**config.mk**
```make
export PLATFORM = asap7
export DESIGN_NAME = ddr3_cmd_timing_ctrl
export DESIGN_NICKNAME = d
export VERILOG_FILES = /design/src/rtl/ddr3_cmd_timing_ctrl.sv
export SDC_FILE = /design/constraint.sdc
export NUM_CORES = 1
export LEC_CHECK = 0
export ABC_AREA = 1
export BUFFER_PORTS_ARGS = -buffer_cell BUFx2_ASAP7_75t_R
export CORE_UTILIZATION = 35
export CORNER = TC
export DETAILED_ROUTE_END_ITERATION = 12
export SLEW_MARGIN = 10
export SYNTH_ARGS = -nofsm -noshare
export SYNTH_HDL_FRONTEND = slang
export SYNTH_SLANG_ARGS = --single-unit
```
**constraint.sdc**
```tcl
# times in ps, capacitances in fF
create_clock -name clock -period 310 [get_ports clock]
set_input_delay 15.5 -clock clock [delete_from_list [all_inputs] [get_ports clock]]
set_output_delay 15.5 -clock clock [all_outputs]
set_load 5 [all_outputs]
```
**src/rtl/ddr3_cmd_timing_ctrl.sv**
```systemverilog
// DDR3 command sequencer: accepts one command at a time, issues it to the driver, then
// holds the shared delay counter enabled until it reports done before accepting the next.
module ddr3_cmd_timing_ctrl #(
    parameter int unsigned ADDR_W  = 15,
    parameter int unsigned T_RCD   = 5,
    parameter int unsigned T_CL    = 5,
    parameter int unsigned T_CWL   = 5,
    parameter int unsigned T_BURST = 4,
    parameter int unsigned T_WR    = 6,
    parameter int unsigned T_RP    = 5,
    parameter int unsigned T_RFC   = 44
) (
    input  logic              clock,
    input  logic              reset,
    input  logic              cmd_valid,
    input  logic [2:0]        cmd_code,
    input  logic [ADDR_W-1:0] cmd_addr,
    output logic              cmd_ready,
    output logic              cmd_err,
    output logic              issue,
    output logic [2:0]        issue_code,
    output logic [ADDR_W-1:0] issue_addr,
    output logic              busy,
    output logic [15:0]       issued_cnt,
    output logic              cnt_en,
    output logic [31:0]       cnt_max,
    input  logic              cnt_done
);

    localparam int unsigned CNT_W = 32;
    localparam int unsigned ISSUED_W = 16;

    localparam int unsigned D_ACT = T_RCD;
    localparam int unsigned D_RD  = T_CL + T_BURST;
    localparam int unsigned D_WR  = T_CWL + T_BURST + T_WR;
    localparam int unsigned D_PRE = T_RP;
    localparam int unsigned D_REF = T_RFC;

    localparam logic [2:0] CODE_ACT = 3'd0;
    localparam logic [2:0] CODE_RD  = 3'd1;
    localparam logic [2:0] CODE_WR  = 3'd2;
    localparam logic [2:0] CODE_PRE = 3'd3;
    localparam logic [2:0] CODE_REF = 3'd4;

    // A delay below 2 would let done fire while still in ISSUE.
    if (D_ACT < 2 || D_RD < 2 || D_WR < 2 || D_PRE < 2 || D_REF < 2) begin : g_bad_delay
        $error("ddr3_cmd_timing_ctrl: every derived delay must be >= 2");
    end

    typedef enum logic [1:0] {
        S_IDLE  = 2'd0,
        S_ISSUE = 2'd1,
        S_WAIT  = 2'd2
    } state_t;

    state_t            state;
    state_t            state_nx;
    logic              legal_c;
    logic [CNT_W-1:0]  delay_c;
    logic              accept_c;
    logic              err_c;

    // Delay lookup for the offered code.
    always_comb begin
        legal_c = 1'b1;
        delay_c = '0;
        case (cmd_code)
            CODE_ACT: delay_c = CNT_W'(D_ACT);
            CODE_RD:  delay_c = CNT_W'(D_RD);
            CODE_WR:  delay_c = CNT_W'(D_WR);
            CODE_PRE: delay_c = CNT_W'(D_PRE);
            CODE_REF: delay_c = CNT_W'(D_REF);
            default:  legal_c = 1'b0;
        endcase
    end

    always_ff @(posedge clock) begin
        if (reset) begin
            state <= S_IDLE;
        end else begin
            state <= state_nx;
        end
    end

    // Next state; done is only honoured in WAIT.
    always_comb begin
        state_nx = state;
        accept_c = 1'b0;
        err_c    = 1'b0;
        case (state)
            S_IDLE: begin
                if (cmd_valid) begin
                    if (legal_c) begin
                        accept_c = 1'b1;
                        state_nx = S_ISSUE;
                    end else begin
                        err_c = 1'b1;
                    end
                end
            end
            S_ISSUE: state_nx = S_WAIT;
            S_WAIT: begin
                if (cnt_done) begin
                    state_nx = S_IDLE;
                end
            end
            default: state_nx = S_IDLE;
        endcase
    end

    // Outputs are registered from the next state so they line up with the state register.
    always_ff @(posedge clock) begin
        if (reset) begin
            cmd_ready  <= 1'b1;
            cmd_err    <= 1'b0;
            issue      <= 1'b0;
            busy       <= 1'b0;
            cnt_en     <= 1'b0;
            issue_code <= '0;
            issue_addr <= '0;
            cnt_max    <= '0;
            issued_cnt <= '0;
        end else begin
            cmd_ready <= (state_nx == S_IDLE);
            cmd_err   <= err_c;
            issue     <= (state_nx == S_ISSUE);
            busy      <= (state_nx != S_IDLE);
            cnt_en    <= (state_nx != S_IDLE);
            if (accept_c) begin
                issue_code <= cmd_code;
                issue_addr <= cmd_addr;
                cnt_max    <= delay_c;
                issued_cnt <= issued_cnt + ISSUED_W'(1);
            end
        end
    end

endmodule
```
==> results of run 1 <==
## worst reg2reg max path: stages (launching register included)
cell	delay, ps
DFFHQNx1	79
NAND3x2	33
NOR2x2	21
BUFx3	38
AND2x4	34
NAND2x2	19
AND3x2	32
## kinds of logic (layout without fill, tap and decap cells)
kind of cell | after synthesis | in the layout | share of synthesized area
compound gates | 63 | 63 | 0.204
xor+xnor | 1 | 1 | 0.00487
buf+inv | 91 | 170 | 0.163
flops | 44 | 44 | 0.389
other cells | 1 | 27 | 0.00133
simple gates | 73 | 73 | 0.238
## power groups by stage
stage	clock, mW	sequential, mW	combinational (mW)
after floorplan	0	0.189	0.0706
after global placement	0	0.189	0.0808
after detailed placement	0	0.189	0.0809
after CTS	0.0833	0.181	0.0893
after global routing	0.0873	0.182	0.0927
final	0.0808	0.181	0.0890
## cell usage in the layout (no fill, tap or decap), drive strengths merged
master | synthesis | routed
AOI21 | 6 | 6
OA211 | 2 | 2
NAND3 | 5 | 5
XNOR2 | 1 | 1
OR2 | 1 | 1
BUF | 37 | 116
NOR2 | 29 | 29
NAND2 | 16 | 16
NOR3 | 2 | 2
AND3 | 8 | 8
TIELO | 1 | 27
INV | 54 | 54
AND2 | 10 | 10
OAI21 | 10 | 10
DFFHQN | 44 | 44
AO21 | 6 | 6
OR3 | 1 | 1
AND4 | 1 | 1
AOI221 | 1 | 1
OA21 | 38 | 38
## worst paths after layout
path | start | to
max reg2reg | state[1]$_SDFF_PP0_ | issued_cnt[7]$_SDFFE_PP0P_
min | cnt_done | state[1]$_SDFF_PP0_
min reg2reg | issued_cnt[3]$_SDFFE_PP0P_ | issued_cnt[3]$_SDFFE_PP0P_
max | state[1]$_SDFF_PP0_ | issued_cnt[7]$_SDFFE_PP0P_
## timing repair
action / 4_1_cts / 5_1_grt
endpoints found under the setup margin: 0 / 0
hold endpoints to repair: 24 / 0
hold buffers: 38 / 0
## flip-flops by register name (all words and copies together), names as in the netlist
name,cells
cmd_err,1
cmd_ready,1
cnt_en,1
cnt_max,5
issue_addr,15
issue_code,3
issued_cnt,16
state,2
## layout make-up
class / count / area [sq um]
fill: 513 / 49.6
multi-input combinational: 137 / 14.7
sequential: 44 / 12.8
timing repair buffer: 108 / 7.95
inverter: 54 / 2.41
tap: 70 / 2.04
tie: 27 / 1.18
clock buffer: 8 / 0.627
## through the flow
step	setup slack, ps	area, sq um	utilization	hold slack (ps)	total power [mW]
5_1_grt	31.5	41.7	0.457	6.02	0.362
2_1_floorplan	80.7	34.1	-	26.3	0.259
3_3_place_gp	46.5	38.3	0.420	42.0	0.270
6_report	42.2	41.7	0.457	5.80	0.351
3_5_place_dp	45.1	38.3	0.420	42.1	0.270
4_1_cts	42.9	41.7	0.457	5.86	0.354
## routing by layer
metal,part of all wire,global-route usage
M7,0,0
M6,0,0
M5,0.076,0.0292
M4,0.076,0.0250
M3,0.46,0.114
M2,0.39,0.117
==> summary.md, run 1 <==
| Metric | Value |
|---|---|
| Root buffer cell | `BUFx2` |
| PortBufs | `65` |
| Hold path cells | `5` |
| Post-CTS Repair Setup Buffers | `0` |
| Global-route usage over all layers | `0.0581` |
| Wire per inst | `1.43 microns` |
| Min Tclk post-route | `268 ps` |
| Period utilization | `0.864` |
| R2R depth | `6` |
| Remaining global-route overflow | `0` |
| Synth Warn # | `1` |
| Worst rel slew slack | `0.740` |
| Residual DRC count | `0` |
| CTS resizes | `0` |
| Actual slew at the worst max-slew pin | `83.0 ps` |
| Sequential Power Share | `0.517` |
| Reg clk slew, reported paths | `38 ps` |
| CTS Buffer Depth | `2` |
| Critical Path, Cell by Cell | `NAND3x2 -> NOR2x2 -> BUFx3 -> AND2x4 -> NAND2x2 -> AND3x2` |
| Worst EP required | `352 ps` |
| CP max-delay cell | `DFFHQNx1` |
| Critical path capture point type | `flop` |
| Largest net degree at the start of global routing | `23` |
| Leak | `35.8 nW` |
| Levels on crit path | `6` |
| Final hold violation count | `0` |
| Post-synthesis cell type count | `28` |
| CP Launch Type | `flop` |
| Setup TNS | `0 ps` |
| Core area | `91.3 sq um` |
| Post-synthesis sequential area ratio | `0.389` |
| Vias in the first global route | `2367` |
| H-tree depth | `2` |
| CP max stage delay | `79 ps` |
| Max Slew Vio Count | `0` |
| Die height | `11.7 microns` |
| Non-filler cells, final | `448` |
| Area leader, netlist | `DFFHQNx1` |
| Initial core utilization | `0.361` |
| Gate power share | `0.253` |
| Worst skew pair latency | `54 ps` |
| Max FO, Critical Path | `16` |
| Int Power | `241 uW` |
| Layout cell share with drive strength beyond 1 | `0.492` |
| Cell family with most CP delay | `simple AND/OR/NAND/NOR gates` |
| Final Skew | `4.72 ps` |
| Top-area cell type share of the netlist area | `0.389` |
| Reg2Reg Setup Slack | `42 ps` |
| Fmax | `3730 MHz` |
| Final Setup Violations | `0` |
| Area grow syn2layout | `26.7%` |
| Max cap viols | `0` |
| Net switching power | `110 uW` |
| CTS tree | `done` |
| Initial DRT Pass Iterations | `3` |
| ANT nets after route | `0` |
| Net Sw Frac | `0.312` |
| I/O pin total | `93` |
| Top cells by area, synth | `DFFHQNx1 39%, OA21x2 12%, BUFx2 6.9%` |
| Critical path buffer and inverter count | `1` |
| Post-synth top cells | `51 x INVx1, 44 x DFFHQNx1, 38 x OA21x2` |
| Hold/Removal Path Class | `input pin to flop` |
| Setup Crit Path Kind | `flop to flop` |
| Cell Area, Synth | `33.0 sq um` |
| Die ar. | `137 sq um` |
| Row cnt | `35` |
| Clk sink count | `44` |
| PD cells | `8410 nW/um^2` |
| Placer congestion estimate | `0.545` |
| # diodes | `0` |
| Crit path arrival time | `310 ps` |
| 1st-iter DRT viols | `20` |
| WL M4 | `49 microns` |
| Maximum vdd drop | `2390 uV` |
| Ys flop type | `DFFHQNx1` |
| Final WL | `642 microns` |
| Vias/cell | `5.19` |
| Num CTS Buffers | `5` |
| Flops & latches, synth | `44` |
| DP HPWL | `490 microns` |
| Die X | `11.7 microns` |
| Ys async rst share | `0` |
| Unrepaired setup endpoints after global routing | `false` |
| Top-count cell post-synth | `INVx1` |
| Routed wl M3 | `295 microns` |
| Routed via count | `2324` |
| Placed cell count | `402` |
| Clk network pwr share | `0.230` |
| Synth Area per Inst | `0.121 sq um` |
| Cells after Synth | `273` |
| Global-route wire length before repair | `1040 microns` |
| M2 Wirelength | `248 microns` |
| Status | `finished, final reports clean` |
| Fin nets | `399` |
Power figures use the tool's default switching activity.
==> run 2, diff against run 1 <==
- BUFFER_PORTS_ARGS: -buffer_cell BUFx2_ASAP7_75t_R -> -buffer_cell BUFx4_ASAP7_75t_R
==> run 2 against run 1 <==
Effect of this change:
- critical path depth shrank 1
- power grew 4.5%
- worst hold slack lost 3.9 ps
- count of clock-buffer cells in the layout shrank 1
- final area grew 4.4%
- register-to-register slack gained 2 ps
- clock power grew 10%
- non-clock buffer count shrank 3
- largest cell class unchanged
- largest power group unchanged
==> summary.md, run 2 (synthesis gave the netlist of run 1 again) <==
| Metric | Value |
|---|---|
| Status | `finished, final reports clean (unchanged)` |
| Wire per inst | `1.44 microns (was 1.43 microns)` |
| Largest registers | `issued_cnt x16, issue_addr x15, cnt_max x5 (unchanged)` |
| Final hold violation count | `0 (unchanged)` |
| Critical path capture point type | `flop (unchanged)` |
| Remaining global-route overflow | `0 (unchanged)` |
| Vias/cell | `5.30 (was 5.19)` |
| Fmax | `3760 MHz (was 3730 MHz)` |
| Placer congestion estimate | `0.518 (was 0.545)` |
| Global-route usage over all layers | `0.0583 (was 0.0581)` |
| Clk network pwr share | `0.243 (was 0.230)` |
| Actual slew at the worst max-slew pin | `82.8 ps (was 83.0 ps)` |
| Initial DRT Pass Iterations | `3 (unchanged)` |
| Final Skew | `5.92 ps (was 4.72 ps)` |
| Max FO, Critical Path | `20 (was 16)` |
| Multi-input logic area | `14.7 sq um (unchanged)` |
| ANT nets after route | `0 (unchanged)` |
| CTS Buffer Depth | `2 (unchanged)` |
| Routed via count | `2360 (was 2324)` |
| Vias in the first global route | `2395 (was 2367)` |
| Maximum vdd drop | `2200 uV (was 2390 uV)` |
| Max cap viols | `0 (unchanged)` |
| Int Power | `255 uW (was 241 uW)` |
| Crit path arrival time | `310 ps (about the same)` |
| CTS hold repair buffers | `31 (was 38)` |
| Worst r2r src | `state[1]$_SDFF_PP0_ (unchanged)` |
| Net switching power | `112 uW (was 110 uW)` |
| R2R depth | `5 (was 6)` |
| Most frequent cells in the layout | `65 x BUFx4, 51 x INVx1, 44 x DFFHQNx1 (was 110 x BUFx2, 51 x INVx1, 44 x DFFHQNx1)` |
| Area grow syn2layout | `32.2% (was 26.7%)` |
| Final WL | `639 microns (was 642 microns)` |
| Residual DRC count | `0 (unchanged)` |
| Root buffer cell | `BUFx2 (unchanged)` |
| Die X | `11.7 microns (unchanged)` |
| Critical Path, Cell by Cell | `NAND3x2 -> NOR2x2 -> INVx2 -> BUFx3 -> OA21x2 (was NAND3x2 -> NOR2x2 -> BUFx3 -> AND2x4 -> NAND2x2 -> AND3x2)` |
| Reg clk slew, reported paths | `42 ps (was 38 ps)` |
| PortBufs | `65 (unchanged)` |
| Setup Crit Path Kind | `flop to flop (unchanged)` |
| Largest reg by FF count | `issued_cnt (unchanged)` |
| CTS tree | `done (unchanged)` |
| PnR worst setup slack | `43.8 ps (was 42.2 ps)` |
| Core area | `91.3 sq um (unchanged)` |
| Sequential Power Share | `0.495 (was 0.517)` |
| Initial core utilization | `0.361 (unchanged)` |
| Hold path cells | `4 (was 5)` |
| Max Slew Vio Count | `0 (unchanged)` |
| Row cnt | `35 (unchanged)` |
| Final core utilization | `0.477 (was 0.457)` |
| Register area | `12.8 sq um (unchanged)` |
| Post-CTS Repair Setup Buffers | `0 (unchanged)` |
| Min-delay src | `reset (was cnt_done)` |
| Worst skew pair latency | `55 ps (was 54 ps)` |
| H-tree depth | `2 (unchanged)` |
| R2R Path End | `issue_addr[11]$_SDFFE_PP0P_ (was issued_cnt[7]$_SDFFE_PP0P_)` |
| 1st-iter DRT viols | `44 (was 20)` |
| Min Tclk post-route | `266 ps (was 268 ps)` |
| Die height | `11.7 microns (unchanged)` |
| CP max stage delay | `80 ps (was 79 ps)` |
| Fin nets | `396 (was 399)` |
| CTS resizes | `0 (unchanged)` |
| Period utilization | `0.859 (was 0.864)` |
| Net Sw Frac | `0.305 (was 0.312)` |
| Hold/Removal Path Class | `input pin to flop (unchanged)` |
| Unrepaired setup endpoints after global routing | `false (unchanged)` |
| Largest register FFs | `16 (unchanged)` |
| Layout cell share with drive strength beyond 1 | `0.488 (was 0.492)` |
| PD cells | `8420 nW/um^2 (was 8410 nW/um^2)` |
| Number of fillers in the final layout | `504 (was 513)` |
| # diodes | `0 (unchanged)` |
| Clk sink count | `44 (unchanged)` |
| Global-route wire length before repair | `1040 microns (about the same)` |
| Gate power share | `0.262 (was 0.253)` |
| Largest net degree at the start of global routing | `21 (was 23)` |
| Num CTS Buffers | `5 (unchanged)` |
| Worst slack, placed | `47.8 ps (was 45.1 ps)` |
| Most common cell after layout, fill and taps aside | `BUFx4 (was BUFx2)` |
| Reg2Reg Setup Slack | `44 ps (was 42 ps)` |
| Die ar. | `137 sq um (unchanged)` |
| Hold path endpoint | `issued_cnt[5]$_SDFFE_PP0P_ (was state[1]$_SDFF_PP0_)` |
| Leak | `40.6 nW (was 35.8 nW)` |
| Setup TNS | `0 ps (unchanged)` |
| I/O pin total | `93 (unchanged)` |
| Final Setup Violations | `0 (unchanged)` |
| Worst EP required | `354 ps (was 352 ps)` |
| Worst rel slew slack | `0.741 (was 0.740)` |
| CP max-delay cell | `DFFHQNx1 (unchanged)` |
| CP Launch Type | `flop (unchanged)` |
| DP HPWL | `495 microns (was 490 microns)` |
run 2: power groups by stage:
stage / clock network (mW) / logic, mW / registers [mW]
after floorplan: 0 / 0.0706 / 0.189
after global placement: 0 / 0.0893 / 0.189
after detailed placement: 0 / 0.0893 / 0.189
after CTS: 0.0896 / 0.0961 / 0.182
after global routing: 0.0946 / 0.100 / 0.182
final: 0.0891 / 0.0963 / 0.182
run 2: routing by layer:
metal  wire (microns)  global-route usage
M3                290               0.113
M7                  0                   0
M2                245               0.120
M4                 53              0.0247
M6                  0                   0
M5                 49              0.0286
run 2: cell type report:
| type | count | share of cell area |
|---|---|---|
| clock buffers | 7 | 0.0147 |
| inverters | 54 | 0.0552 |
| clock inverters | 1 | 0.00167 |
| repair buffers | 105 | 0.222 |
| flip-flops and latches | 44 | 0.295 |
| well taps | 70 | 0.0469 |
| tie cells | 27 | 0.0271 |
| multi-input cells | 137 | 0.338 |
run 2: worst max-delay path by stage:
stage | from | endpoint | slack, ps | cells after the start
floorplan | state[1]$_SDFF_PP0_ | issued_cnt[2]$_SDFFE_PP0P_ | 81 | 6
global placement | state[1]$_SDFF_PP0_ | issued_cnt[0]$_SDFFE_PP0P_ | 51 | 5
detailed placement | state[1]$_SDFF_PP0_ | issued_cnt[0]$_SDFFE_PP0P_ | 48 | 5
CTS | state[1]$_SDFF_PP0_ | issue_addr[7]$_SDFFE_PP0P_ | 42 | 5
global route | state[1]$_SDFF_PP0_ | issued_cnt[11]$_SDFFE_PP0P_ | 32 | 7
finish | state[1]$_SDFF_PP0_ | issue_addr[11]$_SDFFE_PP0P_ | 44 | 5
run 2: through the flow:
| stage | instances | area (sq um) | total power [mW] | hold slack (ps) |
|---|---|---|---|---|
| floorplan | 299 | 34.1 | 0.259 | 26.3 |
| global placement | 402 | 40.3 | 0.278 | 42.1 |
| detailed placement | 402 | 40.3 | 0.278 | 42.3 |
| CTS | 441 | 43.3 | 0.367 | 0.0230 |
| global route | 445 | 43.6 | 0.377 | 0.100 |
| finish | 445 | 43.6 | 0.367 | 1.90 |
run 2: critical path, delay by kind of cell (launching register included):
family	cells	cell delay [ps]
compound gates	1	23
buf+inv	2	86
flops	1	80
simple gates	2	64
==> run 3, diff against run 2 <==
- CAP_MARGIN: not set -> 20
- PLACE_DENSITY: not set -> 0.63
==> run 3 against run 2 <==
Effect of this change:
- core utilization is the same
- sequential power is essentially flat
- largest power group unchanged
- clock skew is essentially flat
- flip-flop and latch count is the same
- maximum frequency up 0.29%
- final area is the same
- via count increased by 0.68%
- setup slack gained 0.77 ps
- power down 1.0%
- register-to-register slack is essentially flat
- first-iteration DRC count decreased by 59%
==> summary.md, run 3 (synthesis gave the netlist of run 1 again) <==
| Metric | Value |
|---|---|
| Status | `finished, final reports clean (unchanged)` |
| R2R Path End | `issue_code[0]$_SDFFE_PP0P_ (was issue_addr[11]$_SDFFE_PP0P_)` |
| Area grow syn2layout | `32.2% (unchanged)` |
| Max Slew Vio Count | `0 (unchanged)` |
| Fmax | `3770 MHz (was 3760 MHz)` |
| Hold path endpoint | `state[1]$_SDFF_PP0_ (was issued_cnt[5]$_SDFFE_PP0P_)` |
| PD cells | `8340 nW/um^2 (was 8420 nW/um^2)` |
| Wire per inst | `1.45 microns (was 1.44 microns)` |
| WL M4 | `57 microns (was 53 microns)` |
| CP max stage delay | `80 ps (about the same)` |
| Fin nets | `397 (was 396)` |
| Routed wl M3 | `287 microns (was 290 microns)` |
| Num CTS Buffers | `5 (unchanged)` |
| Critical Path, Cell by Cell | `NAND3x2 -> NOR2x2 -> INVx2 -> OA21x2 -> OA21x2 (was NAND3x2 -> NOR2x2 -> INVx2 -> BUFx3 -> OA21x2)` |
| Reg2Reg Setup Slack | `45 ps (was 44 ps)` |
| Remaining global-route overflow | `0 (unchanged)` |
| Post-CTS Repair Setup Buffers | `0 (unchanged)` |
| PortBufs | `65 (unchanged)` |
| Reg clk slew, reported paths | `44 ps (was 42 ps)` |
| PnR worst setup slack | `44.6 ps (was 43.8 ps)` |
| Initial DRT Pass Iterations | `2 (was 3)` |
| Final Skew | `5.88 ps (was 5.92 ps)` |
| Critical Path Start | `state[1]$_SDFF_PP0_ (unchanged)` |
| Global-route wire length before repair | `1040 microns (about the same)` |
| Clk sink count | `44 (unchanged)` |
| Final hold violation count | `0 (unchanged)` |
| Die height | `11.7 microns (unchanged)` |
| Root buffer cell | `BUFx2 (unchanged)` |
| ANT nets after route | `0 (unchanged)` |
| Number of fillers in the final layout | `515 (was 504)` |
| Max FO, Critical Path | `25 (was 20)` |
| Worst EP required | `357 ps (was 354 ps)` |
| Unrepaired setup endpoints after global routing | `false (unchanged)` |
| # diodes | `0 (unchanged)` |
| Worst rel slew slack | `0.643 (was 0.741)` |
| Worst slack, placed | `48.1 ps (was 47.8 ps)` |
| WHS | `7.28 ps (was 1.90 ps)` |
| Final Setup Violations | `0 (unchanged)` |
| Largest net degree at the start of global routing | `26 (was 21)` |
| Initial core utilization | `0.361 (unchanged)` |
| CTS tree | `done (unchanged)` |
| Die X | `11.7 microns (unchanged)` |
| Row cnt | `35 (unchanged)` |
| Setup Crit Path Kind | `flop to flop (unchanged)` |
| Most frequent cells in the layout | `65 x BUFx4, 51 x INVx1, 44 x DFFHQNx1 (unchanged)` |
| Layout cell share with drive strength beyond 1 | `0.489 (was 0.488)` |
| Die ar. | `137 sq um (unchanged)` |
| Period utilization | `0.856 (was 0.859)` |
| Worst skew pair latency | `56 ps (was 55 ps)` |
| Actual slew at the worst max-slew pin | `114 ps (was 82.8 ps)` |
| Residual DRC count | `0 (unchanged)` |
| Worst r2r src | `state[1]$_SDFF_PP0_ (unchanged)` |
| Min Tclk post-route | `265 ps (was 266 ps)` |
| I/O pin total | `93 (unchanged)` |
| Critical path capture point type | `flop (unchanged)` |
| Placer congestion estimate | `0.540 (was 0.518)` |
| Setup TNS | `0 ps (unchanged)` |
| Most used cell, CP | `OA21x2` |
| Most common cell after layout, fill and taps aside | `BUFx4 (unchanged)` |
| CP max-delay cell | `DFFHQNx1 (unchanged)` |
| 1st-iter DRT viols | `18 (was 44)` |
| Largest register FFs | `16 (unchanged)` |
| Hold path cells | `5 (was 4)` |
| Hold/Removal Path Class | `input pin to flop (unchanged)` |
| R2R depth | `5 (unchanged)` |
| CTS Buffer Depth | `2 (unchanged)` |
| Largest reg by FF count | `issued_cnt (unchanged)` |
| Final WL | `645 microns (was 639 microns)` |
| Crit path arrival time | `312 ps (was 310 ps)` |
| Vias/cell | `5.33 (was 5.30)` |
| M2 Wirelength | `249 microns (was 245 microns)` |
| Vias in the first global route | `2428 (was 2395)` |
| H-tree depth | `2 (unchanged)` |
| CP Launch Type | `flop (unchanged)` |
| Maximum vdd drop | `3050 uV (was 2200 uV)` |
| Pwr Total | `363 uW (was 367 uW)` |
| Max cap viols | `0 (unchanged)` |
| Global-route usage over all layers | `0.0587 (was 0.0583)` |
| Core area | `91.3 sq um (unchanged)` |
| Routed via count | `2376 (was 2360)` |
| Largest registers | `issued_cnt x16, issue_addr x15, cnt_max x5 (unchanged)` |
| DP HPWL | `493 microns (was 495 microns)` |
| Min-delay src | `cnt_done (was reset)` |
| Leak | `40.4 nW (was 40.6 nW)` |
-- run 3: cell types whose count changed in the layout (fill, tap and decap cells not counted) --
cell	delta
BUFx10	-1
INVx5	+1
BUFx3	-1
BUFx2	+1
BUFx4f	+1
-- run 3: where the power goes --
part	internal, mW	switching (mW)
logic	0.0425	0.0539
registers	0.178	0.00357
clock network	0.0259	0.0594
-- run 3: worst max path at each step --
stage	end	slack (ps)	cells after the start
after floorplan	issued_cnt[2]$_SDFFE_PP0P_	81	6
after global placement	issue_code[0]$_SDFFE_PP0P_	50	5
after detailed placement	issue_code[0]$_SDFFE_PP0P_	48	5
after CTS	issue_code[0]$_SDFFE_PP0P_	43	5
after global routing	issue_code[0]$_SDFFE_PP0P_	35	5
final	issue_code[0]$_SDFFE_PP0P_	45	5
-- run 3: cell type report --
class | count | area (sq um) | share of cell area
Tie cell | 27 | 1.18 | 0.0271
Timing Repair Buffer | 106 | 9.74 | 0.224
Sequential cell | 44 | 12.8 | 0.295
Inverter | 54 | 2.41 | 0.0552
Multi-Input combinational cell | 137 | 14.7 | 0.338
Clock inverter | 2 | 0.175 | 0.00402
Clock buffer | 6 | 0.481 | 0.0110
Tap cell | 70 | 2.04 | 0.0469
-- run 3: routing by layer --
metal	up-vias	part of all wire	GRT usage
M7	-	0	0
M6	0	0	0
M5	0	0.079	0.0329
M4	54	0.088	0.0244
M3	126	0.44	0.111
M2	1209	0.39	0.121
M1	987	-	-
-- run 3: stage by stage --
stage	cells	area, sq um	util
2_1_floorplan	299	34.1	-
3_3_place_gp	401	40.2	0.440
3_5_place_dp	401	40.2	0.440
4_1_cts	444	43.4	0.475
5_1_grt	446	43.6	0.477
6_report	446	43.6	0.477
-- run 3: critical path: cells and delay by family (launching register included) --
kind / cells / cell delay [ps]
flip-flops: 1 / 80
AO/OA/AOI/OAI: 2 / 61
buffers and inverters: 1 / 49
AND/OR/NAND/NOR: 2 / 60
-- run 3: timing repair --
item                       in CTS  in global routing
hold buffers                   35                  2
hold endpoints to repair       24                  3
gates resized for setup         0                  0
setup endpoints to repair       0                  0
